--- config.mk ---
export PLATFORM = ihp-sg13g2
export DESIGN_NAME = step_accumulator
export DESIGN_NICKNAME = d
export VERILOG_FILES = /design/src/rtl/step_accumulator.sv
export SDC_FILE = /design/constraint.sdc
export NUM_CORES = 1
export LEC_CHECK = 0
export BUFFER_PORTS_ARGS = -buffer_cell sg13g2_buf_2
export CAP_MARGIN = 20
export CORE_MARGIN = 35
export CORE_UTILIZATION = 40
export DETAILED_ROUTE_END_ITERATION = 8
export PLACE_DENSITY = 0.57
export SLEW_MARGIN = 0
export SYNTH_ARGS = -nofsm -noshare
export SYNTH_HDL_FRONTEND = slang
export SYNTH_SLANG_ARGS = --single-unit
--- constraint.sdc ---
create_clock -name clk -period 1.6 [get_ports clk]
set_clock_uncertainty 0.2 [all_clocks]
set_input_delay 0.32 -clock clk [delete_from_list [all_inputs] [get_ports clk]]
set_output_delay 0.32 -clock clk [all_outputs]
set_load 0.005 [all_outputs]
--- src/rtl/step_accumulator.sv ---
// step_accumulator: iterated signed step up/down with wrap or saturate, registered flags and busy/done handshake
module step_accumulator #(
  parameter int BITS = 4,
  parameter int CNT_BITS = 4
) (
  input  logic                clk,
  input  logic                rst,
  input  logic                start,
  input  logic                sel,
  input  logic                mode,
  input  logic                sat,
  input  logic [BITS-1:0]     A,
  input  logic [BITS-1:0]     B,
  input  logic [BITS-1:0]     step,
  input  logic [CNT_BITS-1:0] reps,
  output logic [BITS-1:0]     result,
  output logic                N,
  output logic                Z,
  output logic                V,
  output logic                Co,
  output logic                busy,
  output logic                done
);
  typedef enum logic [1:0] {S_IDLE, S_RUN, S_DONE} state_t;
  localparam logic [BITS-1:0] SMIN = {1'b1, {(BITS-1){1'b0}}};
  localparam logic [BITS-1:0] SMAX = ~SMIN;
  state_t state, state_n;
  logic [BITS-1:0] acc, step_r, opnd, sum, nxt, opv;
  logic [CNT_BITS-1:0] rem;
  logic mode_r, sat_r, vs, co_w, ovf, accept;
  assign busy = state == S_RUN;
  assign done = state == S_DONE;
  // single adder; decrement is acc + ~step + 1 so Co=1 means no borrow
  always_comb begin
    accept = start && state != S_RUN;
    opv = sel ? B : A;
    opnd = mode_r ? ~step_r : step_r;
    {co_w, sum} = {1'b0, acc} + {1'b0, opnd} + (BITS+1)'(mode_r);
    ovf = (acc[BITS-1] == opnd[BITS-1]) && (sum[BITS-1] != acc[BITS-1]);
    nxt = (sat_r && ovf) ? (acc[BITS-1] ? SMIN : SMAX) : sum;
    state_n = accept ? (reps == '0 ? S_DONE : S_RUN)
            : state == S_RUN ? (rem == CNT_BITS'(1) ? S_DONE : S_RUN)
            : S_IDLE;
  end
  // state, datapath and flag registers; flags only move on R=0 accept or final iteration
  always_ff @(posedge clk) begin
    if (rst) begin
      state <= S_IDLE;
      acc <= '0;
      step_r <= '0;
      rem <= '0;
      mode_r <= 1'b0;
      sat_r <= 1'b0;
      vs <= 1'b0;
      result <= '0;
      N <= 1'b0;
      Z <= 1'b0;
      V <= 1'b0;
      Co <= 1'b0;
    end else begin
      state <= state_n;
      if (accept) begin
        acc <= opv;
        step_r <= step;
        mode_r <= mode;
        sat_r <= sat;
        rem <= reps;
        vs <= 1'b0;
        if (reps == '0) begin
          result <= opv;
          N <= opv[BITS-1];
          Z <= opv == '0;
          V <= 1'b0;
          Co <= 1'b0;
        end
      end else if (state == S_RUN) begin
        acc <= nxt;
        vs <= vs | ovf;
        rem <= rem - CNT_BITS'(1);
        if (rem == CNT_BITS'(1)) begin
          result <= nxt;
          N <= nxt[BITS-1];
          Z <= nxt == '0;
          V <= vs | ovf;
          Co <= co_w;
        end
      end
    end
  end
endmodule

Yosys cells after proc, flatten, opt, wreduce, memory -nomap -nowiden
Index checks and enable logic that the tools add are counted.
{"block": "totals", "ff_bits": 25, "inputBits": 22, "output_inout_bits": 10, "word_cells": 65}
{"block": "classes", "n_addsub": 3, "eq_ne": 7, "muxes": 31, "bitwise": 2, "n_reduce_logical": 10}
{"op": "$mux W4", "count": 12}
{"op": "$mux W1", "count": 15}
{"op": "$logic_not A4 Y1", "count": 3}
{"op": "$mux W2", "count": 4}
{"op": "$add A4 B4 Y5", "count": 1}
{"op": "$add A5 B1 Y5", "count": 1}
{"op": "$eq A4 B1 Y1 const B", "count": 1}
{"op": "$ne A2 B1 Y1 const B", "count": 2}
{"op": "$not A4 Y4", "count": 1}
{"op": "$reduce_bool A2 Y1", "count": 2}
{"op": "$sub A4 B1 Y4 const B", "count": 1}
{"op": "$logic_and A1 B1 Y1", "count": 3}
{"op": "$reduce_and A3 Y1", "count": 1}
{"op": "$eq A2 B1 Y1 const B", "count": 1}
{"op": "$eq A2 B2 Y1 const B", "count": 1}
{"op": "$reduce_or A2 Y1", "count": 1}
{"op": "$eq A1 B1 Y1", "count": 1}
{"op": "$ne A1 B1 Y1", "count": 1}
{"op": "$or A1 B1 Y1", "count": 1}

Longest topological paths before layout
Gate-level depths: netlist of run 1.
{"block": "depth", "word_depth": 12, "mapped_depth": 9}

Worst setup path before layout of run 1
No wires, ideal clock.
{"block": "synth_path", "kind": "reg2reg", "start": "reg step_r[0]", "end": "reg acc[3]", "arrival_ns": 1.094, "required_time_ns": 1.262, "slack_ns": 0.167, "stages_incl_launch_ff": 9, "path_buffers": 1, "synth_period_minus_slack_ns": 1.433, "path_cell_list": "dfrbpq_1 > buf_8 > o21ai_1 > and3_1 > a21oi_2 > o21ai_1 > a21o_2 > nand3_1 > a221oi_1"}
{"block": "synth_via", "elab_chain_cells": 10}
{"item": "from (decl)", "line": "28", "rtl": "logic [BITS-1:0] acc, step_r, opnd, sum, nxt, opv;"}
{"item": "from (signal assigned)", "line": "64", "rtl": "step_r <= step;"}
{"item": "$not A4 Y4", "line": "37", "rtl": "opnd = mode_r ? ~step_r : step_r;"}
{"item": "$mux W4 *", "line": "37"}
{"item": "$add A4 B4 Y5 *", "line": "38", "rtl": "{co_w, sum} = {1'b0, acc} + {1'b0, opnd} + (BITS+1)'(mode_r);"}
{"item": "$add A5 B1 Y5 *", "line": "38"}
{"item": "$ne A1 B1 Y1", "line": "39", "rtl": "ovf = (acc[BITS-1] == opnd[BITS-1]) && (sum[BITS-1] != acc[BITS-1]);"}
{"item": "$logic_and A1 B1 Y1", "line": "39"}
{"item": "$logic_and A1 B1 Y1", "line": "40", "rtl": "nxt = (sat_r && ovf) ? (acc[BITS-1] ? SMIN : SMAX) : sum;"}
{"item": "$mux W4 *", "line": "40"}
{"item": "$mux W4 *", "line": "76", "rtl": "end else if (state == S_RUN) begin"}
{"item": "$mux W4 *", "line": "62", "rtl": "if (accept) begin"}
{"item": "to (signal assigned)", "line": "63", "rtl": "acc <= opv;"}
{"item": "to (signal assigned)", "line": "77", "rtl": "acc <= nxt;"}
{"item": "to (decl)", "line": "28"}
Mark *: on every way between the ends. The rest lies on a longest branch, timed or not. The select of a mux whose other input is x is not followed.
A chain may end at the register's enable or synchronous reset.

Worst setup path after layout of run 1
{"block": "layout_path", "start": "reg mode_r", "end": "reg Z"}
{"block": "layout_via", "elab_chain_cells": 11, "word_cells_on_any_way": 12, "classes_between": "2 x add/sub; 2 x eq/ne; 5 x mux; 3 x reduce/logical"}
{"item": "from (decl)", "line": "30", "rtl": "logic mode_r, sat_r, vs, co_w, ovf, accept;"}
{"item": "from (signal assigned)", "line": "65", "rtl": "mode_r <= mode;"}
{"item": "$mux W4", "line": "37"}
{"item": "$add A4 B4 Y5", "line": "38"}
{"item": "$add A5 B1 Y5", "line": "38"}
{"item": "$ne A1 B1 Y1", "line": "39"}
{"item": "$logic_and A1 B1 Y1", "line": "39"}
{"item": "$logic_and A1 B1 Y1", "line": "40"}
{"item": "$mux W4 *", "line": "40"}
{"item": "$logic_not A4 Y1 *", "line": "83", "rtl": "Z <= nxt == '0;"}
{"item": "$mux W1 *", "line": "80", "rtl": "if (rem == CNT_BITS'(1)) begin"}
{"item": "$mux W1 *", "line": "76"}
{"item": "$mux W1 *", "line": "62"}
{"item": "to (signal assigned)", "line": "57", "rtl": "Z <= 1'b0;"}
{"item": "to (signal assigned)", "line": "72", "rtl": "Z <= opv == '0;"}
{"item": "to (signal assigned)", "line": "83"}
{"item": "to (decl)", "line": "18", "rtl": "output logic Z,"}
Marked as above.

==> results of run 1 <==
-- final timing paths --
check | to | slack [ns]
max reg2reg | Z | 0.07
min reg2reg | result[2] | 0.10
max | Z | 0.07
min | step_r[3] | 0.08
-- cell usage in the layout (no fill, tap or decap), types with 6 or more instances in the layout --
| master | Yosys | layout |
|---|---|---|
| o21ai_1 | 17 | 17 |
| tiehi | 1 | 24 |
| inv_1 | 9 | 9 |
| nor2b_1 | 7 | 7 |
| a221oi_1 | 6 | 6 |
| dfrbpq_1 | 24 | 21 |
| nor2_1 | 13 | 12 |
| buf_2 | 0 | 32 |
| nand2_1 | 27 | 27 |
| a21oi_1 | 27 | 27 |
| nor3_1 | 6 | 6 |
| buf_1 | 6 | 24 |
| nand2b_1 | 6 | 6 |
| nand3_1 | 12 | 12 |
-- layer usage --
layer	track usage, %	share of wire, %	wire length (um)
Metal5	0	0	0
Metal4	0	1.3	89
Metal3	5.638	41	2698
Metal2	9.687	58	3858
-- sequential cells by signal (all words and copies together) (netlist names), 2 cells and up --
signal  flops
acc         4
rem         4
result      4
state       2
step_r      4
-- power by group --
part | total, mW | switching (mW) | internal, mW
Clock | 0.251 | 0.136 | 0.116
Sequential | 0.885 | 0.0255 | 0.860
Combinational | 0.257 | 0.143 | 0.114
-- cell families after synthesis --
kind of cell	Yosys count
AO/OA/AOI/OAI	62
XOR/XNOR	10
AND/OR/NAND/NOR	90
multiplexers	4
buffers and inverters	22
flip-flops	24
other	1
-- timing repair --
| action | CTS | global route |
|---|---|---|
| setup buffers | 1 | 1 |
| endpoints found under the setup margin | 2 | 9 |
| cloned | 0 | 0 |
| pin swaps | 1 | 9 |
| gates resized for setup | 0 | 9 |
-- final cells by class --
class / instances / share of cell area (%)
Timing Repair Buffer: 58 / 14.08
Sequential cell: 24 / 32.50
Tie cell: 24 / 4.793
Multi-Input combinational cell: 166 / 45.28
Clock buffer: 5 / 1.997
Inverter: 9 / 1.348
-- metrics by stage --
stage | utilization (%) | power [mW] | cells | area, sq um
6_report | 50.03 | 1.394 | 286 | 3634
5_1_grt | 50.03 | 1.461 | 286 | 3634
4_1_cts | 49.53 | 1.401 | 285 | 3598
3_5_place_dp | 48.43 | 1.146 | 279 | 3518
3_3_place_gp | 48.43 | 1.145 | 279 | 3518
2_1_floorplan | - | 1.076 | 236 | 3228
-- worst reg2reg max path, stage by stage, from the launching register on --
cell and delay, ns:
dfrbpq_2 0.22, buf_8 0.09, xor2_1 0.20, and2_2 0.17
a21o_1 0.11, nand3_1 0.10, a221oi_1 0.17, a21o_1 0.14
==> impl_results.md, run 1 <==
- Status: completed
- Clk Latency, worst-skew pair: ~0.2 ns
- Worst Min Path Start: step[3]
- CTS root buf: buf_4
- Largest family of logic cells by synthesized area: simple AND/OR/NAND/NOR gates
- Multi-input gate area: approximately 0.0016 sq mm
- Max-fanout violation count: 0
- CTS tree: built
- Pre-CTS setup slack: ~0.0012 ns
- Clock Sinks: 24
- Via count: around 1600
- IO Pins: 32
- Final hold vios: 0
- Synth cell types: 31
- First-pass GRT wire length: approximately 10000 um
- Routed len/inst: approximately 23 um
- DRT antenna net count: 0
- Overflow after GRT: 0
- Fraction of the mapped netlist area in simple logic gates: about a quarter
- Pleak: 234.0 nW
- Core Region: ~0.0073 sq mm
- P&R area growth vs syn: 18.73%
- Synth Instances: about 210
- Compound-cell area share of the yosys netlist: a little over a fifth
- Yosys warns: 1
- Data required time of the worst path: between 1 and 1.5 ns
- CP bufs+invs: 1
- Top cells by count, synth: a21oi_1 (27), nand2_1 (27), dfrbpq_1 (24)
- Setup TNS: 0 ns
- Top FF cell, synth: dfrbpq_1
- Rows: 22
- Hold WS: ~0.083 ns
- Max clock buf depth: 2
- Yosys top cell area share: 38.41%
- Synth area leader: dfrbpq_1
- Sequential fraction of the synthesis area: roughly two fifths
- Clock Pin Slew Worst Setup and Hold Paths: about 0.050 ns
- Mux share of post-synthesis cell area: between 2 and 2.5%
- Setup ws final: 0.07356 ns
- Initial Utilization: a little over two fifths
- Period Utilization, post-route: between 90% and 100%
- Vias per inst: 5.650
- I/O Buffers: 31
- FF/Latch Area: around 0.0012 sq mm
- Top post-synthesis cells by area: dfrbpq_1 (38%), a21oi_1 (8.0%), nand2_1 (6.4%)
- DP HPWL: around 5600 um
- Share of cells above drive strength 1: between 10% and 20%
- Max Cap Viol: 0
- Worst vdd ir: about 0.0028 V
- Setup crit start kind: flop
- XOR/XNOR Fraction of Synth Area: around 4.7%
- Worst hold path class: in -> reg
- # setup viols final: 0
- Die Span Y: between 150 and 200 um
- Headroom to the max-slew limit: about nine tenths
- Gp weighted congestion: between 0.4 and 0.5
- Pwr/cell area: 383.5 mW/mm^2
- Post-CTS Hold Buffers: 0
- CP max FO: 6
- DRC: 0
- Seq cells post-synth: 24
- Num CTS Buffers: 5
- Critical path depth: 7
- WP data arrival: ~1.4 ns
- Pre-Repair DR Iteration Count: 4
- Measured slew at the worst slew-check pin: 0.2307 ns
- N_diodes: 0
- Hold Path Depth: 3
- RSZ-0062 raised after global routing: false
- Tap Count: 0
- Nets: 310
- Die ar.: ~0.025 sq mm
- Initial antenna violation count: 0
- F_max: between 0.6 and 0.7 GHz
- Setup crit end kind: flop
- Critical Path Most Common Cell: a21o_1
- CP Launch Point: mode_r
- Drt total wl: ~6600 um
- Vias in the first global route: 1642
- Final min period: approximately 1.5 ns
- Crit-path cells: buf_8, xor2_1, and2_2, a21o_1, nand3_1, a221oi_1, a21o_1
- H-tree Lvls: 2
- Path depth of the worst reg2reg path: 7
- Die Wd: about 160 um
- Largest net degree at the start of global routing: 8
- Reg2reg start: mode_r
- Largest stage delay, worst path: between 0.2 and 0.25 ns
- Crit-path slowest cell: dfrbpq_2
- Critical path type: reg -> reg
- Filler Cell Count: 470
- GR Util All Layers: about 3.7%
- Mapped Area: a little over 0.003 sq mm
- Crit path max-delay family: compound AO/OA/AOI/OAI gates
- Syn avg cell area: about 14 sq um
- Count of pins over their slew limit: 0
- 1st-iter DRT viols: 63
Note: power is estimated with default switching activity, not from simulation.
==> inputs of run 2 (changes only) <==
--- a/config.mk
+++ b/config.mk
@@ -7,7 +7,7 @@
 export LEC_CHECK = 0
 export BUFFER_PORTS_ARGS = -buffer_cell sg13g2_buf_2
 export CAP_MARGIN = 20
-export CORE_MARGIN = 35
+export CORE_MARGIN = 20
 export CORE_UTILIZATION = 40
 export DETAILED_ROUTE_END_ITERATION = 8
 export PLACE_DENSITY = 0.57
==> run 2 against run 1 <==
Core utilization is 0.63 points higher. Sequential cell count is the same. Setup slack worse by 0.061 ns. Cell area is 0.70% higher. Die area shrank 34%. First-iteration DRC count up 16%. Routed wire length fell by 4.6%. Clock power about the same. Via count rose by 1.8%. Count of clock-buffer cells in the layout stayed put. Hold slack gained 0.0054 ns. Critical endpoint unchanged.
==> impl_results.md, run 2 (synthesized netlist as in run 1, its figures left out) <==
- Measured slew at the worst slew-check pin: 0.2770 ns (+0.04635 ns)
- Pwr/cell area: 382.8 mW/mm^2 (-0.17%)
- Hold WS: 0.08833 ns (+0.005431 ns)
- Via count: 1645 (+1.8%)
- Int Power: 1.090 mW (about the same)
- I/O Buffers: 31 (unchanged)
- CTS root buf: buf_4
- Status: completed
- F_max: 0.6298 GHz (-3.9%)
- Sw Ratio: 22.15% (+0.36 points)
- Most frequent cells in the layout: buf_2 (32), buf_1 (31), nand2_1 (27), a21oi_1 (27), tiehi (24)
- Hold Path Depth: 3 (unchanged)
- Worst Min Path Start: step[2]
- Path depth of the worst reg2reg path: 9 (+2)
- Worst vdd ir: 0.003054 V (+8.9%)
- Reg2reg start: mode_r
- Core Region: 0.007225 sq mm (-0.55%)
- Worst Hold End: step_r[2]
- Setup crit start kind: flop
- Pre-Repair DR Iteration Count: 4 (unchanged)
- Gp weighted congestion: 0.5026 (+5.0%)
- Largest net degree at the start of global routing: 9 (+1)
- Setup crit end kind: flop
- Clock power frac: 18.0% (about the same)
- Metal4 Wirelength: 76 um (-15%)
- Tap Count: 0 (unchanged)
- DRT antenna net count: 0 (unchanged)
- Post-CTS Hold Buffers: 0 (unchanged)
- IO Pins: 32 (unchanged)
- Critical path type: reg -> reg
- 1st-iter DRT viols: 73 (+16%)
- Max-fanout violation count: 0 (unchanged)
- RSZ-0062 raised after global routing: true
- Max clock buf depth: 2 (unchanged)
- Num CTS Buffers: 5 (unchanged)
- Data required time of the worst path: 1.48 ns (about the same)
- Count of pins over their slew limit: 0 (unchanged)
- Clk Latency, worst-skew pair: 0.19 ns (about the same)
- Pleak: 226.9 nW (-3.1%)
- P&R area growth vs syn: 19.56%
- CP max FO: 5 (-1)
- Routed len/inst: 21.71 um (-6.6%)
- Clock Sinks: 24 (unchanged)
- Comb power frac: 18.9% (+0.5 points)
- Drt total wl: 6340 um (-4.6%)
- Share of power burned in registers: 63.1% (-0.4 points)
- CTS tree: built
- R2R Path End: Z
- Max Cap Viol: 0 (unchanged)
- DP HPWL: 5069 um (-8.9%)
- WP data arrival: 1.47 ns (+0.07 ns)
- DRC: 0 (unchanged)
- N_diodes: 0 (unchanged)
- Die ar.: 0.01625 sq mm (-34%)
- # setup viols final: 0 (unchanged)
- H-tree Lvls: 2 (unchanged)
- Overflow after GRT: 0 (unchanged)
- Final hold vios: 0 (unchanged)
- Metal3 WL post-DR: 2719 um (+0.78%)
- Rows: 22 (unchanged)
- Worst hold path class: in -> reg
- Vias per inst: 5.634 (-0.30%)
- Nets: 316 (+1.9%)
- Die Span Y: 127.5 um (-19%)
- First-pass GRT wire length: 10020 um (-2.5%)
- Most common cell after layout, fill and taps aside: buf_2
- GR Util All Layers: 5.521% (+1.8 points)
- Headroom to the max-slew limit: 88.95% (-1.8 points)
- Share of cells above drive strength 1: 16.44% (-1.0 points)
- Die Wd: 127.5 um (-19%)
- Final min period: 1.588 ns (+0.06130 ns)
- Period Utilization, post-route: 99.23% (+3.8 points)
- Initial antenna violation count: 0 (unchanged)
- Reg-to-reg slack, setup: 0.01 ns (-0.06 ns)
- Metal2 wire length: 3544 um (-8.1%)
- P_sw: 0.3104 mW (+2.2%)
- Initial Utilization: 42.37% (+0.23 points)
- Utilization after layout: 50.65% (+0.63 points)
- Clock Pin Slew Worst Setup and Hold Paths: 0.05 ns (about the same)
- Vias in the first global route: 1642 (unchanged)
## run 2: cell count changes in the layout (fill, tap and decap cells not counted)
cell,delta
a21o_1,+1
a21o_2,-1
buf_1,+7
buf_8,-1
## run 2: what timing repair did
item | 4_1_cts | 5_1_grt
resized for setup | 1 | 7
pin swaps | 1 | 9
cloned | 0 | 0
setup buffers | 0 | 9
setup endpoints to repair | 1 | 9
## run 2: layout make-up
class	count	area, sq um
Sequential cell	24	1181
Tie cell	24	174.2
Multi-Input combinational cell	166	1644
Timing Repair Buffer	64	538.9
Clock buffer	5	72.58
Inverter	9	48.99
Fill cell	476	3565
## run 2: worst max-delay path, cell delays in order (launching register included)
cell	delay (ns)
dfrbpq_2	0.21
buf_1	0.08
nand2b_1	0.04
and3_1	0.14
a21oi_2	0.07
o21ai_1	0.16
buf_2	0.13
nand3_1	0.12
a221oi_1	0.18
a21o_1	0.14
## run 2: worst max-delay path by stage
stage	start	end	slack (ns)
finish	mode_r	Z	0.01
global route	step_r[1]	Z	-0.07
CTS	mode_r	Z	0.02
detailed placement	mode_r	Z	0.01
global placement	reps[1]	result[3]	0.03
floorplan	step_r[0]	acc[3]	0.17
## run 2: stage by stage
stage               TNS [ns]  power [mW]  area, sq um  std cells  worst slack (ns)
floorplan                  0       1.076         3228        236            0.1673
finish                     0       1.401         3660        292           0.01227
global placement           0       1.144         3495        278           0.03104
CTS                        0       1.389         3573        283           0.01579
global route        -0.09936       1.455         3660        292          -0.07021
detailed placement         0       1.144         3495        278           0.01264
## run 2: routing by layer
metal	up-vias	part of all wire, %	global-route usage (%)
Metal5	-	0	0
Metal4	0	1.2	0
Metal3	19	43	8.729
Metal2	730	56	14.01
Metal1	896	-	-
## run 2: power groups by stage
stage | Combinational [mW] | Clock [mW] | Sequential (mW)
finish | 0.265 | 0.252 | 0.884
detailed placement | 0.250 | 0 | 0.893
CTS | 0.252 | 0.255 | 0.882
global route | 0.295 | 0.272 | 0.888
global placement | 0.251 | 0 | 0.893
floorplan | 0.190 | 0 | 0.886
==> inputs of run 3 (changes only) <==
--- a/config.mk
+++ b/config.mk
@@ -5,12 +5,13 @@
 export SDC_FILE = /design/constraint.sdc
 export NUM_CORES = 1
 export LEC_CHECK = 0
+export ABC_AREA = 1
 export BUFFER_PORTS_ARGS = -buffer_cell sg13g2_buf_2
 export CAP_MARGIN = 20
 export CORE_MARGIN = 20
 export CORE_UTILIZATION = 40
 export DETAILED_ROUTE_END_ITERATION = 8
-export PLACE_DENSITY = 0.57
+export PLACE_DENSITY = 0.59
 export SLEW_MARGIN = 0
 export SYNTH_ARGS = -nofsm -noshare
 export SYNTH_HDL_FRONTEND = slang
==> run 3 against run 2 <==
Register-to-register slack better by 0.13 ns. Fmax increased by 9.3%. Setup slack improved by 0.13 ns. Clock power is 2% lower. Via count shrank 23%. Largest power group unchanged. Critical path type unchanged. Largest cell class is now registers.
==> impl_results.md, run 3 <==
- Post-CTS Hold Buffers: 0 (unchanged)
- CP max FO: 5 (unchanged)
- F_max: 0.6881 GHz (+9.3%)
- WP data arrival: 1.33 ns (-0.14 ns)
- Pre-Repair DR Iteration Count: 4 (unchanged)
- Headroom to the max-slew limit: 88.80% (-0.15 points)
- Sequential fraction of the synthesis area: 46.42% (+8.0 points)
- Data required time of the worst path: 1.48 ns (about the same)
- Largest net degree at the start of global routing: 9 (unchanged)
- Total power: 1.426 mW (+1.8%)
- Utilization after layout: 51.91% (+1.3 points)
- Critical path depth: 12 (+3)
- I/O Buffers: 31 (unchanged)
- Top cells by count, synth: o21ai_1 (28), inv_1 (26), dfrbpq_1 (24)
- Final min period: 1.453 ns (-0.1345 ns)
- Yosys top cell area share: 46.42% (+8.0 points)
- Final hold vios: 0 (unchanged)
- P&R area growth vs syn: 22.71%
- IO Pins: 32 (unchanged)
- Critical path type: reg -> reg
- Worst hold path class: in -> reg
- Overflow after GRT: 0 (unchanged)
- Pleak: 188.9 nW (-17%)
- DRT antenna net count: 0 (unchanged)
- Clk Latency, worst-skew pair: 0.19 ns (about the same)
- Gp weighted congestion: 0.4773 (-5.0%)
- Cell count after placement: 240 (-14%)
- Initial Utilization: 42.30% (-0.063 points)
- Vias in the first global route: 1298 (-21%)
- Core Region: 0.005988 sq mm (-17%)
- Measured slew at the worst slew-check pin: 0.2807 ns (+0.003661 ns)
- Clock Pin Slew Worst Setup and Hold Paths: 0.05 ns (about the same)
- Period Utilization, post-route: 90.82% (-8.4 points)
- Hold WS: 0.08853 ns (+0.0002012 ns)
- Tap Count: 0 (unchanged)
- Max clock buf depth: 2 (unchanged)
- Critical Path Most Common Cell: nand2_1
- Setup TNS: 0 ns (unchanged)
- Pre-CTS setup slack: 0.09597 ns (+0.08333 ns)
- Die ar.: 0.01430 sq mm (-12%)
- Crit-path cells: inv_1, o21ai_1, a21oi_2, o21ai_1, nand2_1, nand2_2, nand2_2, nand2_1, nand2_1, nor2_1, nor2b_1, nor2b_2
- # setup viols final: 0 (unchanged)
- Synth cell types: 24 (-23%)
- Rows: 20 (-9.1%)
- CTS root buf: buf_4
- Most frequent cells in the layout: buf_2 (31), o21ai_1 (28), inv_1 (26)
- Die Wd: 119.6 um (-6.2%)
- 1st-iter DRT viols: 46 (-37%)
- Most common cell after layout, fill and taps aside: buf_2
- Initial antenna violation count: 0 (unchanged)
- Path depth of the worst reg2reg path: 12 (+3)
- Pwr/cell area: 459.0 mW/mm^2 (+20%)
- Nets: 273 (-14%)
- Die Span Y: 119.6 um (-6.2%)
- Worst vdd ir: 0.009282 V (+200%)
- Largest stage delay, worst path: 0.21 ns (about the same)
- Final instance area: 0.003108 sq mm (-15%)
- Yosys warns: 1 (unchanged)
- CP bufs+invs: 1 (-1)
- Synth area leader: dfrbpq_1
- Routed len/inst: 20.03 um (-7.8%)
- Clock Sinks: 24 (unchanged)
- Max Cap Viol: 0 (unchanged)
- Seq cells post-synth: 24 (unchanged)
- Area after DPL: 0.003003 sq mm (-14%)
- Num CTS Buffers: 5 (unchanged)
- Crit path max-delay family: simple AND/OR/NAND/NOR gates
- Vias per inst: 5.104 (-9.4%)
- DP HPWL: 4004 um (-21%)
- First-pass GRT wire length: 7797 um (-22%)
- Share of cells above drive strength 1: 20.08% (+3.6 points)
- Setup ws final: 0.1468 ns (+0.1345 ns)
- Most numerous cell in the Yosys netlist: o21ai_1
- Synth Instances: 183 (-14%)
- Setup crit start kind: flop
- Non-filler cells, final: 249 (-15%)
- DRC: 0 (unchanged)
- N_diodes: 0 (unchanged)
- Crit-path slowest cell: dfrbpq_2
- Mapped Area: 0.002533 sq mm (-17%)
- Top post-synthesis cells by area: dfrbpq_1 (46%), o21ai_1 (10%), a21oi_1 (7.2%)
- Top FF cell, synth: dfrbpq_1
- Drt total wl: 4987 um (-21%)
- Syn avg cell area: 13.84 sq um (-3.7%)
- Max-fanout violation count: 0 (unchanged)
- Count of pins over their slew limit: 0 (unchanged)
- Via count: 1271 (-23%)
- Hold Path Depth: 3 (unchanged)
- Setup crit end kind: flop
- CTS tree: built
- H-tree Lvls: 2 (unchanged)
- Status: completed
- GR Util All Layers: 4.939% (-0.58 points)
==> run 3: cell count changes in the layout (fill, tap and decap cells not counted), sizes merged, moves of 5 or more <==
| cell | delta |
|---|---|
| buf | -21 |
| inv | +18 |
| o21ai | +11 |
| a21oi | -8 |
| a21o | -7 |
| nor2 | +7 |
| nand3 | -6 |
| a221oi | -5 |
==> run 3: what timing repair did <==
| action | CTS | global route |
|---|---|---|
| endpoints found under the setup margin | 0 | 9 |
| resized for setup | 0 | 2 |
| setup buffers | 0 | 4 |
==> run 3: logic make-up after synthesis <==
family	count (synthesis)	synth area share [%]
AND/OR/NAND/NOR	66	21.92
AO/OA/AOI/OAI	51	18.77
buffers and inverters	32	7.307
flip-flops	24	46.42
XOR/XNOR	8	4.585
multiplexers	1	0.7163
other	1	0.2865
==> run 3: cell type report <==
cell class                 instances  area, sq um
timing repair buffer              43        368.3
inverter                          27        148.8
tie                               24        174.2
fill                             374         2879
clock buffer                       5        72.58
sequential                        24         1179
multi-input combinational        126         1165
==> run 3: report_power, final <==
| part | internal [mW] | switching [mW] | total (mW) |
|---|---|---|---|
| Combinational | 0.120 | 0.160 | 0.280 |
| Sequential | 0.875 | 0.0257 | 0.901 |
| Clock | 0.115 | 0.130 | 0.246 |
==> run 3: routing by layer <==
layer   track usage, %  vias up  part of all wire [%]  wire length, um
Metal2           13.73      533                    61             3020
Metal4               0        0                   1.7               84
Metal1               -      719                     -                -
Metal3           6.933       19                    38             1882
Metal5               0        -                     0                0
==> run 3: final timing paths <==
| path | from | endpoint | slack (ns) |
|---|---|---|---|
| hold reg to reg | Co | Co | 0.11 |
| setup / recovery | mode_r | Z | 0.15 |
| hold / removal | sat | sat_r | 0.09 |
| setup reg to reg | mode_r | Z | 0.15 |
==> run 3: tightest hold or removal path: cells and delay by family <==
family / cells / cell delay, ns
buffers and inverters: 2 / 0.09
AOI/OAI and AO/OA: 1 / 0.05
